==> config.mk <==
export PLATFORM = ihp-sg13g2
export DESIGN_NAME = paddle_input
export DESIGN_NICKNAME = d
export VERILOG_FILES = /design/src/rtl/pong_pkg.sv /design/src/rtl/btn_debounce.sv /design/src/rtl/paddle_input.sv
export SDC_FILE = /design/constraint.sdc
export NUM_CORES = 1
export LEC_CHECK = 0
export ABC_AREA = 1
export BUFFER_PORTS_ARGS = -buffer_cell sg13g2_buf_4
export CAP_MARGIN = 20
export CORE_MARGIN = 17
export CORE_UTILIZATION = 60
export CTS_CLUSTER_DIAMETER = 40
export DETAILED_ROUTE_END_ITERATION = 12
export PLACE_DENSITY_LB_ADDON = 0.05
export SYNTH_ARGS = -nofsm -noshare
export SYNTH_HDL_FRONTEND = slang
export SYNTH_HIERARCHICAL = 1
export SYNTH_SLANG_ARGS = --single-unit
==> constraint.sdc <==
create_clock -name PixelClock -period 2.7 [get_ports PixelClock]
set_clock_uncertainty 0.1 [all_clocks]
set_input_delay 0.135 -clock PixelClock [delete_from_list [all_inputs] [get_ports PixelClock]]
set_output_delay 0.135 -clock PixelClock [all_outputs]
set_load 0.1 [all_outputs]
==> src/rtl/pong_pkg.sv <==
// pong_pkg: types and constants shared by the pong blocks.
//   dir_t        paddle movement direction (IDLE, UP, DOWN)
//   SCREEN_W/H   visible screen size in pixels
//   resolve_dir  maps debounced button levels plus freeze to a direction
package pong_pkg;

  typedef enum logic [1:0] {
    IDLE = 2'd0,
    UP   = 2'd1,
    DOWN = 2'd2
  } dir_t;

  localparam int SCREEN_W = 800;
  localparam int SCREEN_H = 600;

  // Exactly one button held gives that direction. Both held, neither held,
  // or freeze asserted all give IDLE.
  function automatic dir_t resolve_dir(input logic up_held,
                                       input logic down_held,
                                       input logic hold_off);
    dir_t d;
    d = IDLE;
    if (!hold_off) begin
      if (up_held && !down_held) begin
        d = UP;
      end else if (down_held && !up_held) begin
        d = DOWN;
      end
    end
    return d;
  endfunction

endpackage

==> src/rtl/btn_debounce.sv <==
// btn_debounce: two-flop synchroniser and debouncer for one raw button.
//   PixelClock  in  clock, all logic on posedge
//   Reset       in  synchronous, active-high reset
//   i_btn_n     in  raw button, active-low, asynchronous to PixelClock
//   o_level     out debounced level, pressed-high
// Parameter DB_CYCLES: consecutive disagreeing samples needed to accept a change.
module btn_debounce
  import pong_pkg::*;
#(
  parameter logic [15:0] DB_CYCLES = 16'd50000
) (
  input  logic PixelClock,
  input  logic Reset,
  input  logic i_btn_n,
  output logic o_level
);

  localparam int CW = $clog2(int'(DB_CYCLES) + 1);
  // The counter toggles the level on the sample that would bring it to
  // DB_CYCLES, so it never has to hold that value and cannot wrap.
  localparam logic [CW-1:0] DB_LAST = CW'(DB_CYCLES - 16'd1);

  logic          r_sync1;
  logic          r_sync2;
  logic          r_level;
  logic [CW-1:0] r_cnt;
  logic          w_pressed;

  // Synchroniser output inverted to pressed-high.
  assign w_pressed = ~r_sync2;

  always_ff @(posedge PixelClock) begin
    if (Reset) begin
      r_sync1 <= 1'b1;
      r_sync2 <= 1'b1;
      r_level <= 1'b0;
      r_cnt   <= '0;
    end else begin
      r_sync1 <= i_btn_n;
      r_sync2 <= r_sync1;
      if (w_pressed != r_level) begin
        if (r_cnt == DB_LAST) begin
          r_level <= ~r_level;
          r_cnt   <= '0;
        end else begin
          r_cnt <= r_cnt + CW'(1);
        end
      end else begin
        r_cnt <= '0;
      end
    end
  end

  assign o_level = r_level;

endmodule

==> src/rtl/paddle_input.sv <==
// paddle_input: turns two raw active-low push buttons into rate-limited
// single-cycle up/down strobes for one paddle's bar block.
//   PixelClock  in  pixel clock, all logic on posedge
//   Reset       in  synchronous, active-high reset
//   btnUpN      in  raw up button, active-low, asynchronous
//   btnDownN    in  raw down button, active-low, asynchronous
//   freeze      in  game paused/serving, suppresses all movement
//   up          out one-cycle move-up strobe
//   down        out one-cycle move-down strobe
//   upHeld      out debounced up-button level
//   downHeld    out debounced down-button level
// Parameters: DB_CYCLES (debounce length), MOVE_DIV (cycles between strobes),
// ACCEL_STEPS (strobes before the fast rate).
// Optional feature macro PADDLE_ACCEL_EN: after ACCEL_STEPS strobes in one
// direction the strobe period halves; without it the period is fixed.
module paddle_input
  import pong_pkg::*;
#(
  parameter logic [15:0] DB_CYCLES   = 16'd50000,
  parameter logic [15:0] MOVE_DIV    = 16'd4000,
  parameter logic [7:0]  ACCEL_STEPS = 8'd32
) (
  input  logic PixelClock,
  input  logic Reset,
  input  logic btnUpN,
  input  logic btnDownN,
  input  logic freeze,
  output logic up,
  output logic down,
  output logic upHeld,
  output logic downHeld
);

  // Index 0 is the up button, index 1 the down button.
  logic [1:0] w_btn_n;
  logic [1:0] w_held;

  assign w_btn_n = {btnDownN, btnUpN};

  for (genvar gi = 0; gi < 2; gi++) begin : g_btn
    btn_debounce #(
      .DB_CYCLES(DB_CYCLES)
    ) u_debounce (
      .PixelClock(PixelClock),
      .Reset     (Reset),
      .i_btn_n   (w_btn_n[gi]),
      .o_level   (w_held[gi])
    );
  end

  dir_t        r_dir;
  dir_t        w_dir_next;
  logic [15:0] r_rate_cnt;
  logic [15:0] w_period;
  logic        w_restart;
  logic        w_fire;
  logic        r_up;
  logic        r_down;

  always_ff @(posedge PixelClock) begin
    if (Reset) begin
      r_dir <= IDLE;
    end else begin
      r_dir <= w_dir_next;
    end
  end

  // w_restart: the rate counter (and step counter) start over whenever the
  // direction changes or we are idle, so a new run strobes immediately.
  // w_fire: a strobe is due in the current direction.
  always_comb begin
    w_dir_next = IDLE;
    w_restart  = 1'b0;
    w_fire     = 1'b0;
    w_dir_next = resolve_dir(w_held[0], w_held[1], freeze);
    w_restart  = (w_dir_next != r_dir) || (r_dir == IDLE);
    w_fire     = (r_dir != IDLE) && (r_rate_cnt == 16'd0);
  end

  always_ff @(posedge PixelClock) begin
    if (Reset) begin
      r_rate_cnt <= 16'd0;
    end else if (w_restart) begin
      r_rate_cnt <= 16'd0;
    end else if (r_rate_cnt >= w_period - 16'd1) begin
      r_rate_cnt <= 16'd0;
    end else begin
      r_rate_cnt <= r_rate_cnt + 16'd1;
    end
  end

`ifdef PADDLE_ACCEL_EN
  // Saturating count of strobes issued in the current run. The fast rate
  // takes effect for the gap following the ACCEL_STEPS-th strobe.
  logic [7:0] r_step_cnt;

  always_ff @(posedge PixelClock) begin
    if (Reset) begin
      r_step_cnt <= 8'd0;
    end else if (w_restart) begin
      r_step_cnt <= 8'd0;
    end else if (w_fire && (r_step_cnt != 8'hFF)) begin
      r_step_cnt <= r_step_cnt + 8'd1;
    end
  end

  assign w_period = (r_step_cnt >= ACCEL_STEPS) ? (MOVE_DIV >> 1) : MOVE_DIV;
`else
  logic w_unused_accel;
  assign w_unused_accel = |ACCEL_STEPS;
  assign w_period       = MOVE_DIV;
`endif

  // Direction is one-hot in the enum, so these can never both be set.
  always_ff @(posedge PixelClock) begin
    if (Reset) begin
      r_up   <= 1'b0;
      r_down <= 1'b0;
    end else begin
      r_up   <= w_fire && (r_dir == UP);
      r_down <= w_fire && (r_dir == DOWN);
    end
  end

  assign up       = r_up;
  assign down     = r_down;
  assign upHeld   = w_held[0];
  assign downHeld = w_held[1];

endmodule

==> results of run 1 <==
-- layer usage --
metal | vias up | global-route usage [%] | routed length (um)
Metal1 | 1131 | - | -
Metal2 | 833 | 16.6 | 3520
Metal3 | 16 | 9.13 | 2460
Metal4 | 0 | 0 | 71
Metal5 | - | 0 | 0
-- sequential cells by signal, indices dropped and copies added (netlist names) --
register                  cells
up                            1
r_dir                         2
g_btn.u_debounce/r_cnt       32
g_btn.u_debounce/r_sync1      2
g_btn.u_debounce/r_sync2      2
down                          1
g_btn.u_debounce/o_level      2
r_rate_cnt                   16
-- final timing paths --
kind / from / endpoint / slack (ps)
min: g_btn[1].u_debounce/r_sync1$_SDFF_PP1_ / g_btn[1].u_debounce/r_sync2$_SDFF_PP1_ / 170
max reg2reg: g_btn[1].u_debounce/r_cnt[0]$_SDFF_PP0_ / g_btn[1].u_debounce/r_cnt[15]$_SDFF_PP0_ / 1050
max: g_btn[1].u_debounce/r_cnt[0]$_SDFF_PP0_ / g_btn[1].u_debounce/r_cnt[15]$_SDFF_PP0_ / 1050
min reg2reg: g_btn[1].u_debounce/r_sync1$_SDFF_PP1_ / g_btn[1].u_debounce/r_sync2$_SDFF_PP1_ / 170
-- power breakdown --
part,switching (mW),total [mW],internal [mW]
clock network,0.240,0.692,0.452
registers,0.00148,1.16,1.16
logic,0.0167,0.0276,0.0108
total,0.258,1.88,1.62
-- cells in the mapped netlist (all sizes together) --
| master | n | area, um^2 |
|---|---|---|
| a21oi | 5 | 45.4 |
| and2 | 4 | 36.3 |
| and3 | 1 | 12.7 |
| buf | 2 | 14.5 |
| dfrbpq | 58 | 2840 |
| inv | 46 | 254 |
| nand2 | 28 | 225 |
| nand2b | 6 | 65.3 |
| nand3 | 13 | 118 |
| nand4 | 8 | 87.1 |
| nor2 | 57 | 417 |
| nor2b | 12 | 120 |
| nor3 | 48 | 494 |
| nor4 | 2 | 21.8 |
| o21ai | 2 | 18.1 |
| tiehi | 3 | 21.8 |
| tielo | 1 | 7.26 |
| xor2 | 2 | 29.0 |
-- through the flow --
stage	hold WS [ps]	area (um^2)
floorplan	93.7	5250
global placement	156	5380
detailed placement	162	5380
CTS	172	5900
global route	181	5900
finish	170	5900
-- cell families after synthesis --
kind of cell / count (synthesis) / synth area share [%]
flops: 58 / 58.9
xor+xnor: 2 / 0.601
simple gates: 179 / 33.1
buf+inv: 48 / 5.56
other cells: 4 / 0.601
compound gates: 7 / 1.32
-- layout make-up --
class / instances / area, um^2 / area share, %
Inverter: 46 / 254 / 4.30
Multi-Input combinational cell: 188 / 1690 / 28.6
Timing Repair Buffer: 18 / 243 / 4.12
Clock buffer: 17 / 392 / 6.64
Clock inverter: 6 / 32.7 / 0.553
Sequential cell: 58 / 2840 / 48.1
Tie cell: 62 / 450 / 7.62
-- timing repair --
action | 4_1_cts | 5_1_grt
hold buffers | 6 | 0
hold endpoints to repair | 10 | 0
gates resized for setup | 0 | 0
==> impl_metrics.csv, run 1 <==
group,metric,value,unit
power,power,1.88,mW
timing,fanout_violations,1,
critical_path,path_common_cell,"nor3_2",
final_layout,num-fill-cells,338,
power,peakVddDrop,3.59,mV
timing,period_needed,1650,ps
critical_path,critPathLaunchType,"flop",
timing,final.setup.tns,0,ps
global_routing,grt_overflow,0,
power,power.leakage,147,nW
cts,cts_root_buffer,"buf_4",
cts,cts_made_buffers,17,
timing,slew_headroom,90.7,%
cts,cts_max_level,4,
final_layout,layout_common_cells,"dfrbpq_1, tiehi, nor2_1, inv_1, nor3_1",
final_layout,area_growth_syn_to_layout,22.2,%
timing,tightest_slew,234,ps
critical_path,critPathMaxStageDelay,250,ps
place,dp.cells,366,
global_routing,grt_pass1_wl,10500,um
final_layout,fin_util,76.0,%
global_routing,grt_max_degree,17,
cts,cts_sinks,58,
critical_path,cp.depth,9,
floorplanning,fp.dieH,124,um
timing,final_max_slew_viol_count,0,
global_routing,grt_usage,6.18,%
cts,cts_max_path_buffers,2,
detailed_routing,drc,0,
synthesis,synthCells,298,
floorplanning,rows,23,
critical_path,crit_arrival,1760,ps
detailed_routing,via_per_inst,5.01,
timing,fin_ws,1050,ps
synthesis,ys_seq_area_share,58.9,%
status,violations,"max-fanout violations",
cts,clkSlewWorstSetupHoldPaths,30,ps
synthesis,synth.distinct_cells,24,
critical_path,path_delay_family,"simple AND/OR/NAND/NOR gates",
critical_path,path_class,"flop to flop",
cts,cts_tree,"done",
floorplanning,core-area,7760,um^2
critical_path,critPathRequiredTime,2810,ps
synthesis,yosys_warnings,5,
status,status,"finished, violations left",
power,power_density,319,nW/um^2
critical_path,cp_slowest_cell,"nand4_1",
global_routing,grt_antenna_before_repair,0,
timing,hold_viol,0,
timing,rsz0062_at_grt,"no",
critical_path,critical_path.cell_chain,"nand2_2, nor3_2, nand4_1, nor3_2, nand3_1, nor3_2, nand2_2, nand2b_2, nor2b_2",
final_layout,nets,396,
synthesis,syn_area_per_cell,16.2,um^2
global_routing,first_global_vias,2001,
floorplanning,dieArea,15300,um^2
cts,postCtsSetupBuffers,0,
synthesis,ys_ff_latch,58,
place,pre_cts_slack,1090,ps
min_path,holdPathStages,1,
place,post-dp-hpwl,4430,um
floorplanning,n_tap_cell,0,
detailed_routing,routed_wl,6050,um
critical_path,cp-end-kind,"flop",
min_path,hold_path_class,"flop to flop",
detailed_routing,wl_per_cell,15.3,um
final_layout,fin_cells,395,
timing,timing.fmax,605,MHz
detailed_routing,antenna_left,0,
floorplanning,pin_count,9,
critical_path,crit_buf_inv,0,
floorplanning,die_w,124,um
floorplanning,start_util,62.2,%
cts,clk_latency,330,ps
final_layout,antenna_cells,0,
synthesis,synth_area,4830,um^2
timing,fin_crit_sh,61.2,%
run,maxCapViolCount,0,
detailed_routing,vias,1980,
timing,setup_viol,0,
critical_path,reg2reg_depth,9,
place,place_congestion,0.468,
detailed_routing,drt_pre_antenna_iters,4,
place,io_buffers,8,
final_layout,drive_gt1_share,11.9,%
critical_path,crit_fanout,5,
detailed_routing,drt_iter0_drc,46,
Power figures use the tool's default switching activity.
==> inputs of run 2 (changes only) <==
Clock period 2.7 ns to 1.6 ns, I/O delays scaled along.
==> run 2 against run 1 <==
Effect of this change: the flow still finishes with violations (max-fanout violations); power grew 69%; sequential power is 69% higher; sequential cell count unchanged; sequential share of layout area is 0.45 points lower; register-to-register slack worse by 950 ps; critical endpoint is now g_btn[1].u_debounce/r_cnt[14]$_SDFF_PP0_; via count increased by 0.66%; die area stayed put; combinational power rose by 67%; global-route usage is 0.27 points higher; critical path type unchanged; routed wire length is 5.4% higher; cell count is 1.8% higher; non-clock buffer count is 7 higher.
==> impl_metrics.csv, run 2 (synthesis gave the netlist of run 1 again) <==
group,metric,value,unit
critical_path,critPathLaunchType,"flop",
global_routing,grt_overflow,0,
global_routing,grt_pass1_wl,11100,um
detailed_routing,vias,1993,
timing,timing.fmax,665,MHz
cts,clkSlewWorstSetupHoldPaths,30,ps
power,p_clk_share,36.7,%
status,status,"finished, violations left",
critical_path,ff2ff_setup_slack,100,ps
floorplanning,start_util,62.2,%
final_layout,nets,403,
critical_path,crit_arrival,1610,ps
detailed_routing,wl_per_cell,15.9,um
cts,cts_root_buffer,"buf_4",
floorplanning,pin_count,9,
final_layout,largest_register_ffs,32,
critical_path,path_class,"flop to flop",
timing,setup_viol,0,
place,pre_cts_slack,77.6,ps
power,internal_power,2.74,mW
timing,fanout_violations,1,
timing,hold_viol,0,
detailed_routing,drt_pre_antenna_iters,4,
detailed_routing,drc,0,
timing,hold_slack,170,ps
cts,cts_max_path_buffers,2,
final_layout,final_common_cell,"tiehi",
floorplanning,dieArea,15300,um^2
cts,clk_latency,320,ps
timing,final_max_slew_viol_count,0,
detailed_routing,routed_wl,6380,um
power,comb_power_share,1.5,%
critical_path,cp_slowest_cell,"dfrbpq_2",
final_layout,num-fill-cells,335,
floorplanning,core-area,7760,um^2
critical_path,path_common_cell,"nor3_2",
power,swShare,13.7,%
floorplanning,n_tap_cell,0,
critical_path,cp-end-kind,"flop",
global_routing,grt_usage,6.44,%
cts,cts_tree,"done",
cts,cts_made_buffers,17,
floorplanning,fp.dieH,124,um
final_layout,top_register,"g_btn.u_debounce/r_cnt",
final_layout,final_area,5970,um^2
power,seq_power_share,61.8,%
place,post-dp-hpwl,4610,um
power,power,3.17,mW
final_layout,largestRegisters,"g_btn.u_debounce/r_cnt x32, r_rate_cnt x16",
detailed_routing,antenna_left,0,
cts,cts_max_level,4,
timing,period_needed,1500,ps
floorplanning,rows,23,
floorplanning,die_w,124,um
final_layout,layout_common_cells,"tiehi, nor2_1, dfrbpq_1, inv_1, nor3_1",
place,io_buffers,8,
global_routing,grt_antenna_before_repair,0,
timing,rsz0062_at_grt,"yes",
timing,fin_crit_sh,94.0,%
timing,tightest_slew,233,ps
run,maxCapViolCount,0,
power,power_switching,0.434,mW
final_layout,fin_util,76.9,%
power,power_density,532,nW/um^2
place,place_congestion,0.469,
final_layout,area_growth_syn_to_layout,23.6,%
critical_path,critPathRequiredTime,1700,ps
final_layout,drive_gt1_share,12.7,%
min_path,hold_path_class,"flop to flop",
status,violations,"max-fanout violations",
critical_path,critical_path.cell_chain,"nand2_2, nor3_2, nand4_1, nor3_2, nand3_1, nor3_2, buf_1, o21ai_1, nor2b_1",
global_routing,first_global_vias,2026,
place,placed_area,5400,um^2
global_routing,grt_max_degree,17,
critical_path,critPathMaxStageDelay,200,ps
timing,fin_ws,96.1,ps
cts,cts_sinks,58,
power,power.leakage,144,nW
critical_path,crit_fanout,4,
detailed_routing,via_per_inst,4.96,
power,peakVddDrop,3.95,mV
detailed_routing,drt_iter0_drc,72,
timing,slew_headroom,90.7,%
final_layout,antenna_cells,0,
[run 2: cell count changes in the layout (fill, tap and decap cells not counted), sizes merged]
cell	delta
dlygate4sd3	-1
buf	+8
[run 2: cell type report]
cell class / instances / area, um^2 / share of cell area, %
Timing Repair Buffer: 25 / 301 / 5.05
Tie cell: 62 / 450 / 7.54
Multi-Input combinational cell: 188 / 1690 / 28.3
Inverter: 46 / 256 / 4.29
Clock inverter: 6 / 32.7 / 0.547
Clock buffer: 17 / 392 / 6.57
Sequential cell: 58 / 2840 / 47.7
[run 2: power groups by stage]
stage                     clock, mW  sequential, mW  combinational, mW
after floorplan                   0            1.98             0.0250
after global placement            0            1.98             0.0353
after detailed placement          0            1.98             0.0356
after CTS                      1.20            1.96             0.0434
after global routing           1.26            1.96             0.0535
final                          1.17            1.96             0.0462
[run 2: critical path: cells and delay by family (launching register included)]
kind	cells	cell delay, ps
and+or+nand+nor	7	920
DFF	1	200
buffers and inverters	1	110
AOI/OAI and AO/OA	1	60
[run 2: worst paths after layout]
| check | start | to | depth (start not counted) |
|---|---|---|---|
| max | g_btn[1].u_debounce/r_cnt[0]$_SDFF_PP0_ | g_btn[1].u_debounce/r_cnt[14]$_SDFF_PP0_ | 9 |
| max reg2reg | g_btn[1].u_debounce/r_cnt[0]$_SDFF_PP0_ | g_btn[1].u_debounce/r_cnt[14]$_SDFF_PP0_ | 9 |
| min | g_btn[1].u_debounce/r_sync1$_SDFF_PP1_ | g_btn[1].u_debounce/r_sync2$_SDFF_PP1_ | 1 |
| min reg2reg | g_btn[1].u_debounce/r_sync1$_SDFF_PP1_ | g_btn[1].u_debounce/r_sync2$_SDFF_PP1_ | 1 |
[run 2: per-layer routing]
| metal | track usage [%] | wire, um | vias up |
|---|---|---|---|
| Metal5 | 0 | 0 | - |
| Metal4 | 0 | 111 | 0 |
| Metal3 | 8.92 | 2470 | 21 |
| Metal2 | 18.1 | 3800 | 828 |
| Metal1 | - | - | 1144 |
[run 2: timing repair]
item | in CTS | in global routing
hold endpoints to repair | 11 | 0
setup buffers | 0 | 7
gates resized for setup | 0 | 3
hold buffers | 5 | 0
setup endpoints to repair | 0 | 2
[run 2: stage by stage]
stage / TNS (ps) / cells
after floorplan: 0 / 356
after global placement: 0 / 367
after detailed placement: 0 / 367
after CTS: 0 / 395
after global routing: -32.7 / 402
final: 0 / 402
==> inputs of run 3 (changes only) <==
--- a/config.mk
+++ b/config.mk
@@ -10,8 +10,7 @@
 export CAP_MARGIN = 20
 export CORE_MARGIN = 17
-export CORE_UTILIZATION = 60
+export CORE_UTILIZATION = 40
 export CTS_CLUSTER_DIAMETER = 40
 export DETAILED_ROUTE_END_ITERATION = 12
-export PLACE_DENSITY_LB_ADDON = 0.05
 export SYNTH_ARGS = -nofsm -noshare
 export SYNTH_HDL_FRONTEND = slang
--- a/constraint.sdc
+++ b/constraint.sdc
@@ -3,3 +3,3 @@
 set_input_delay 0.08 -clock PixelClock [delete_from_list [all_inputs] [get_ports PixelClock]]
 set_output_delay 0.08 -clock PixelClock [all_outputs]
-set_load 0.1 [all_outputs]
+set_load 0.05 [all_outputs]
==> run 3 against run 2 <==
Effect of this change: the flow still finishes with violations (max-fanout violations); routed wire length is 3.2% lower; clock power hardly changed; power is 0.24% higher; register-to-register slack better by 40 ps; die area is 35% higher; global-route usage is 1.7 points lower; sequential share of layout area is 0.19 points higher; largest cell class unchanged.
==> impl_metrics.csv, run 3 (synthesis gave the netlist of run 1 again) <==
group,metric,value,unit
status,status,"finished, violations left",
status,violations,"max-fanout violations",
final_layout,num-fill-cells,683,
final_layout,final_area,5930,um^2
detailed_routing,routed_wl,6170,um
floorplanning,fp.dieH,144,um
detailed_routing,drc,0,
final_layout,nets,400,
global_routing,grt_antenna_before_repair,0,
power,power_density,536,nW/um^2
global_routing,grt_usage,4.72,%
floorplanning,n_tap_cell,0,
critical_path,cp_slowest_cell,"dfrbpq_1",
critical_path,reg2reg_to,"g_btn[0].u_debounce/r_cnt[15]$_SDFF_PP0_",
global_routing,grt_overflow,0,
min_path,holdPathStages,1,
floorplanning,rows,28,
floorplanning,core-area,11600,um^2
power,power_switching,0.442,mW
critical_path,critical_path.cell_chain,"nand2_2, nor3_2, nand4_1, buf_2, nor3_2, nand3_1, nor3_2, nand2_2, nand2b_2, nor2b_2",
critical_path,path_delay_family,"simple AND/OR/NAND/NOR gates",
critical_path,r2r_start,"g_btn[0].u_debounce/r_cnt[0]$_SDFF_PP0_",
final_layout,multiInputGateArea,1690,um^2
power,swShare,13.9,%
critical_path,critPathRequiredTime,1710,ps
timing,slew_headroom,91.4,%
power,p_clk_share,36.9,%
final_layout,largestRegisters,"g_btn.u_debounce/r_cnt x32, r_rate_cnt x16",
min_path,hold_start,"g_btn[0].u_debounce/r_sync1$_SDFF_PP1_",
cts,cts_tree,"done",
global_routing,use_metal3,7.60,%
global_routing,first_global_vias,2010,
final_layout,fin_util,51.2,%
critical_path,crit_fanout,4,
critical_path,ff2ff_setup_slack,130,ps
timing,fanout_violations,1,
timing,setup_viol,0,
cts,cts_sinks,58,
final_layout,regArea,2840,um^2
critical_path,reg2reg_depth,10,
place,place_congestion,0.467,
floorplanning,pin_count,9,
final_layout,drive_gt1_share,12.3,%
min_path,holdPathEnd,"g_btn[0].u_debounce/r_sync2$_SDFF_PP1_",
timing,tightest_slew,216,ps
detailed_routing,via_per_inst,4.82,
timing,hold_viol,0,
detailed_routing,drt_pre_antenna_iters,4,
run,maxCapViolCount,0,
global_routing,grt_use_metal2,11.7,%
min_path,hold_path_class,"flop to flop",
place,post-dp-hpwl,4570,um
floorplanning,dieArea,20700,um^2
critical_path,path_class,"flop to flop",
power,comb_power_share,1.4,%
floorplanning,die_w,144,um
timing,timing.fmax,682,MHz
critical_path,critPathLaunchType,"flop",
place,placed_area,5390,um^2
floorplanning,start_util,41.7,%
final_layout,layout_common_cells,"dfrbpq_1, tiehi, nor2_1, inv_1, nor3_1",
cts,clkSlewWorstSetupHoldPaths,30,ps
global_routing,grt_pass1_wl,10600,um
critical_path,crit_arrival,1570,ps
detailed_routing,vias,1924,
critical_path,path_common_cell,"nor3_2",
timing,period_needed,1470,ps
global_routing,grt_max_degree,17,
cts,clk_latency,330,ps
timing,rsz0062_at_grt,"yes",
detailed_routing,wl_per_cell,15.5,um
timing,final.setup.tns,0,ps
power,peakVddDrop,4.24,mV
critical_path,critPathMaxStageDelay,200,ps
power,internal_power,2.74,mW
final_layout,antenna_cells,0,
place,io_buffers,8,
cts,cts_made_buffers,17,
final_layout,top_register,"g_btn.u_debounce/r_cnt",
final_layout,largest_register_ffs,32,
timing,fin_crit_sh,91.6,%
detailed_routing,antenna_left,0,
critical_path,cp-end-kind,"flop",
cts,cts_max_level,4,
timing,final_max_slew_viol_count,0,
detailed_routing,drt_iter0_drc,95,
global_routing,top_usage_layer,"Metal2",
power,seq_power_share,61.7,%
cts,cts_max_path_buffers,2,
cts,cts_root_buffer,"buf_4",
power,power.leakage,375,nW
final_layout,area_growth_syn_to_layout,22.9,%
global_routing,metal4_usage,0,%
critical_path,crit_buf_inv,1,
## run 3: cell types whose count changed in the layout (fill, tap and decap cells not counted)
cell,before,now
dfrbpq_1,56,58
dlygate4sd3_1,5,6
inv_1,49,50
buf_2,0,2
dfrbpq_2,2,0
inv_2,3,2
buf_8,17,16
buf_1,11,6
## run 3: metrics by stage
| step | setup WS [ps] | power (mW) | hold slack [ps] | cells |
|---|---|---|---|---|
| global route | -18.1 | 3.29 | 181 | 399 |
| finish | 134 | 3.18 | 168 | 399 |
| global placement | 187 | 2.02 | 142 | 367 |
| CTS | 84.3 | 3.21 | 170 | 396 |
| detailed placement | 97.6 | 2.02 | 145 | 367 |
| floorplan | 226 | 2.01 | 38.7 | 356 |
## run 3: power groups by stage
stage	combinational, mW	clock [mW]	sequential (mW)
final	0.0461	1.17	1.96
after global routing	0.0537	1.28	1.96
after CTS	0.0440	1.21	1.96
after detailed placement	0.0351	0	1.98
after global placement	0.0344	0	1.98
after floorplan	0.0250	0	1.98
## run 3: layout make-up
class	count	area share, %
clock buffer	17	6.60
clock inverter	6	0.550
multi-input combinational	188	28.5
tie	62	7.58
sequential	58	47.9
inverter	46	4.28
timing repair buffer	22	4.65
## run 3: worst register-to-register path, stage delays in order (launching register included)
cell and delay [ps]:
dfrbpq_1 200, nand2_2 70, nor3_2 90, nand4_1 100, buf_2 110, nor3_2 120, nand3_1 170, nor3_2 180
nand2_2 90, nand2b_2 30, nor2b_2 90
## run 3: repair_timing
action / in CTS / in global routing
endpoints found under the setup margin: 0 / 3
setup buffers: 0 / 3
endpoints found under the hold margin: 10 / 0
hold buffers: 6 / 0
gates resized for setup: 0 / 0
## run 3: metal layers
layer   wire, um  vias to the layer above
Metal1         -                     1138
Metal4        57                        0
Metal2      3490                      776
Metal3      2630                       10
Metal5         0                        -
## run 3: worst max path at each step
stage | startpoint | cells past startpoint | endpoint
final | g_btn[0].u_debounce/r_cnt[0]$_SDFF_PP0_ | 10 | g_btn[0].u_debounce/r_cnt[15]$_SDFF_PP0_
after detailed placement | g_btn[1].u_debounce/r_cnt[0]$_SDFF_PP0_ | 9 | g_btn[1].u_debounce/r_cnt[15]$_SDFF_PP0_
after global placement | g_btn[1].u_debounce/r_cnt[0]$_SDFF_PP0_ | 9 | g_btn[1].u_debounce/r_cnt[15]$_SDFF_PP0_
after global routing | g_btn[1].u_debounce/r_cnt[0]$_SDFF_PP0_ | 10 | g_btn[1].u_debounce/r_cnt[15]$_SDFF_PP0_
after CTS | g_btn[1].u_debounce/r_cnt[0]$_SDFF_PP0_ | 9 | g_btn[1].u_debounce/r_cnt[15]$_SDFF_PP0_
after floorplan | g_btn[0].u_debounce/r_cnt[0]$_SDFF_PP0_ | 9 | g_btn[0].u_debounce/r_cnt[15]$_SDFF_PP0_
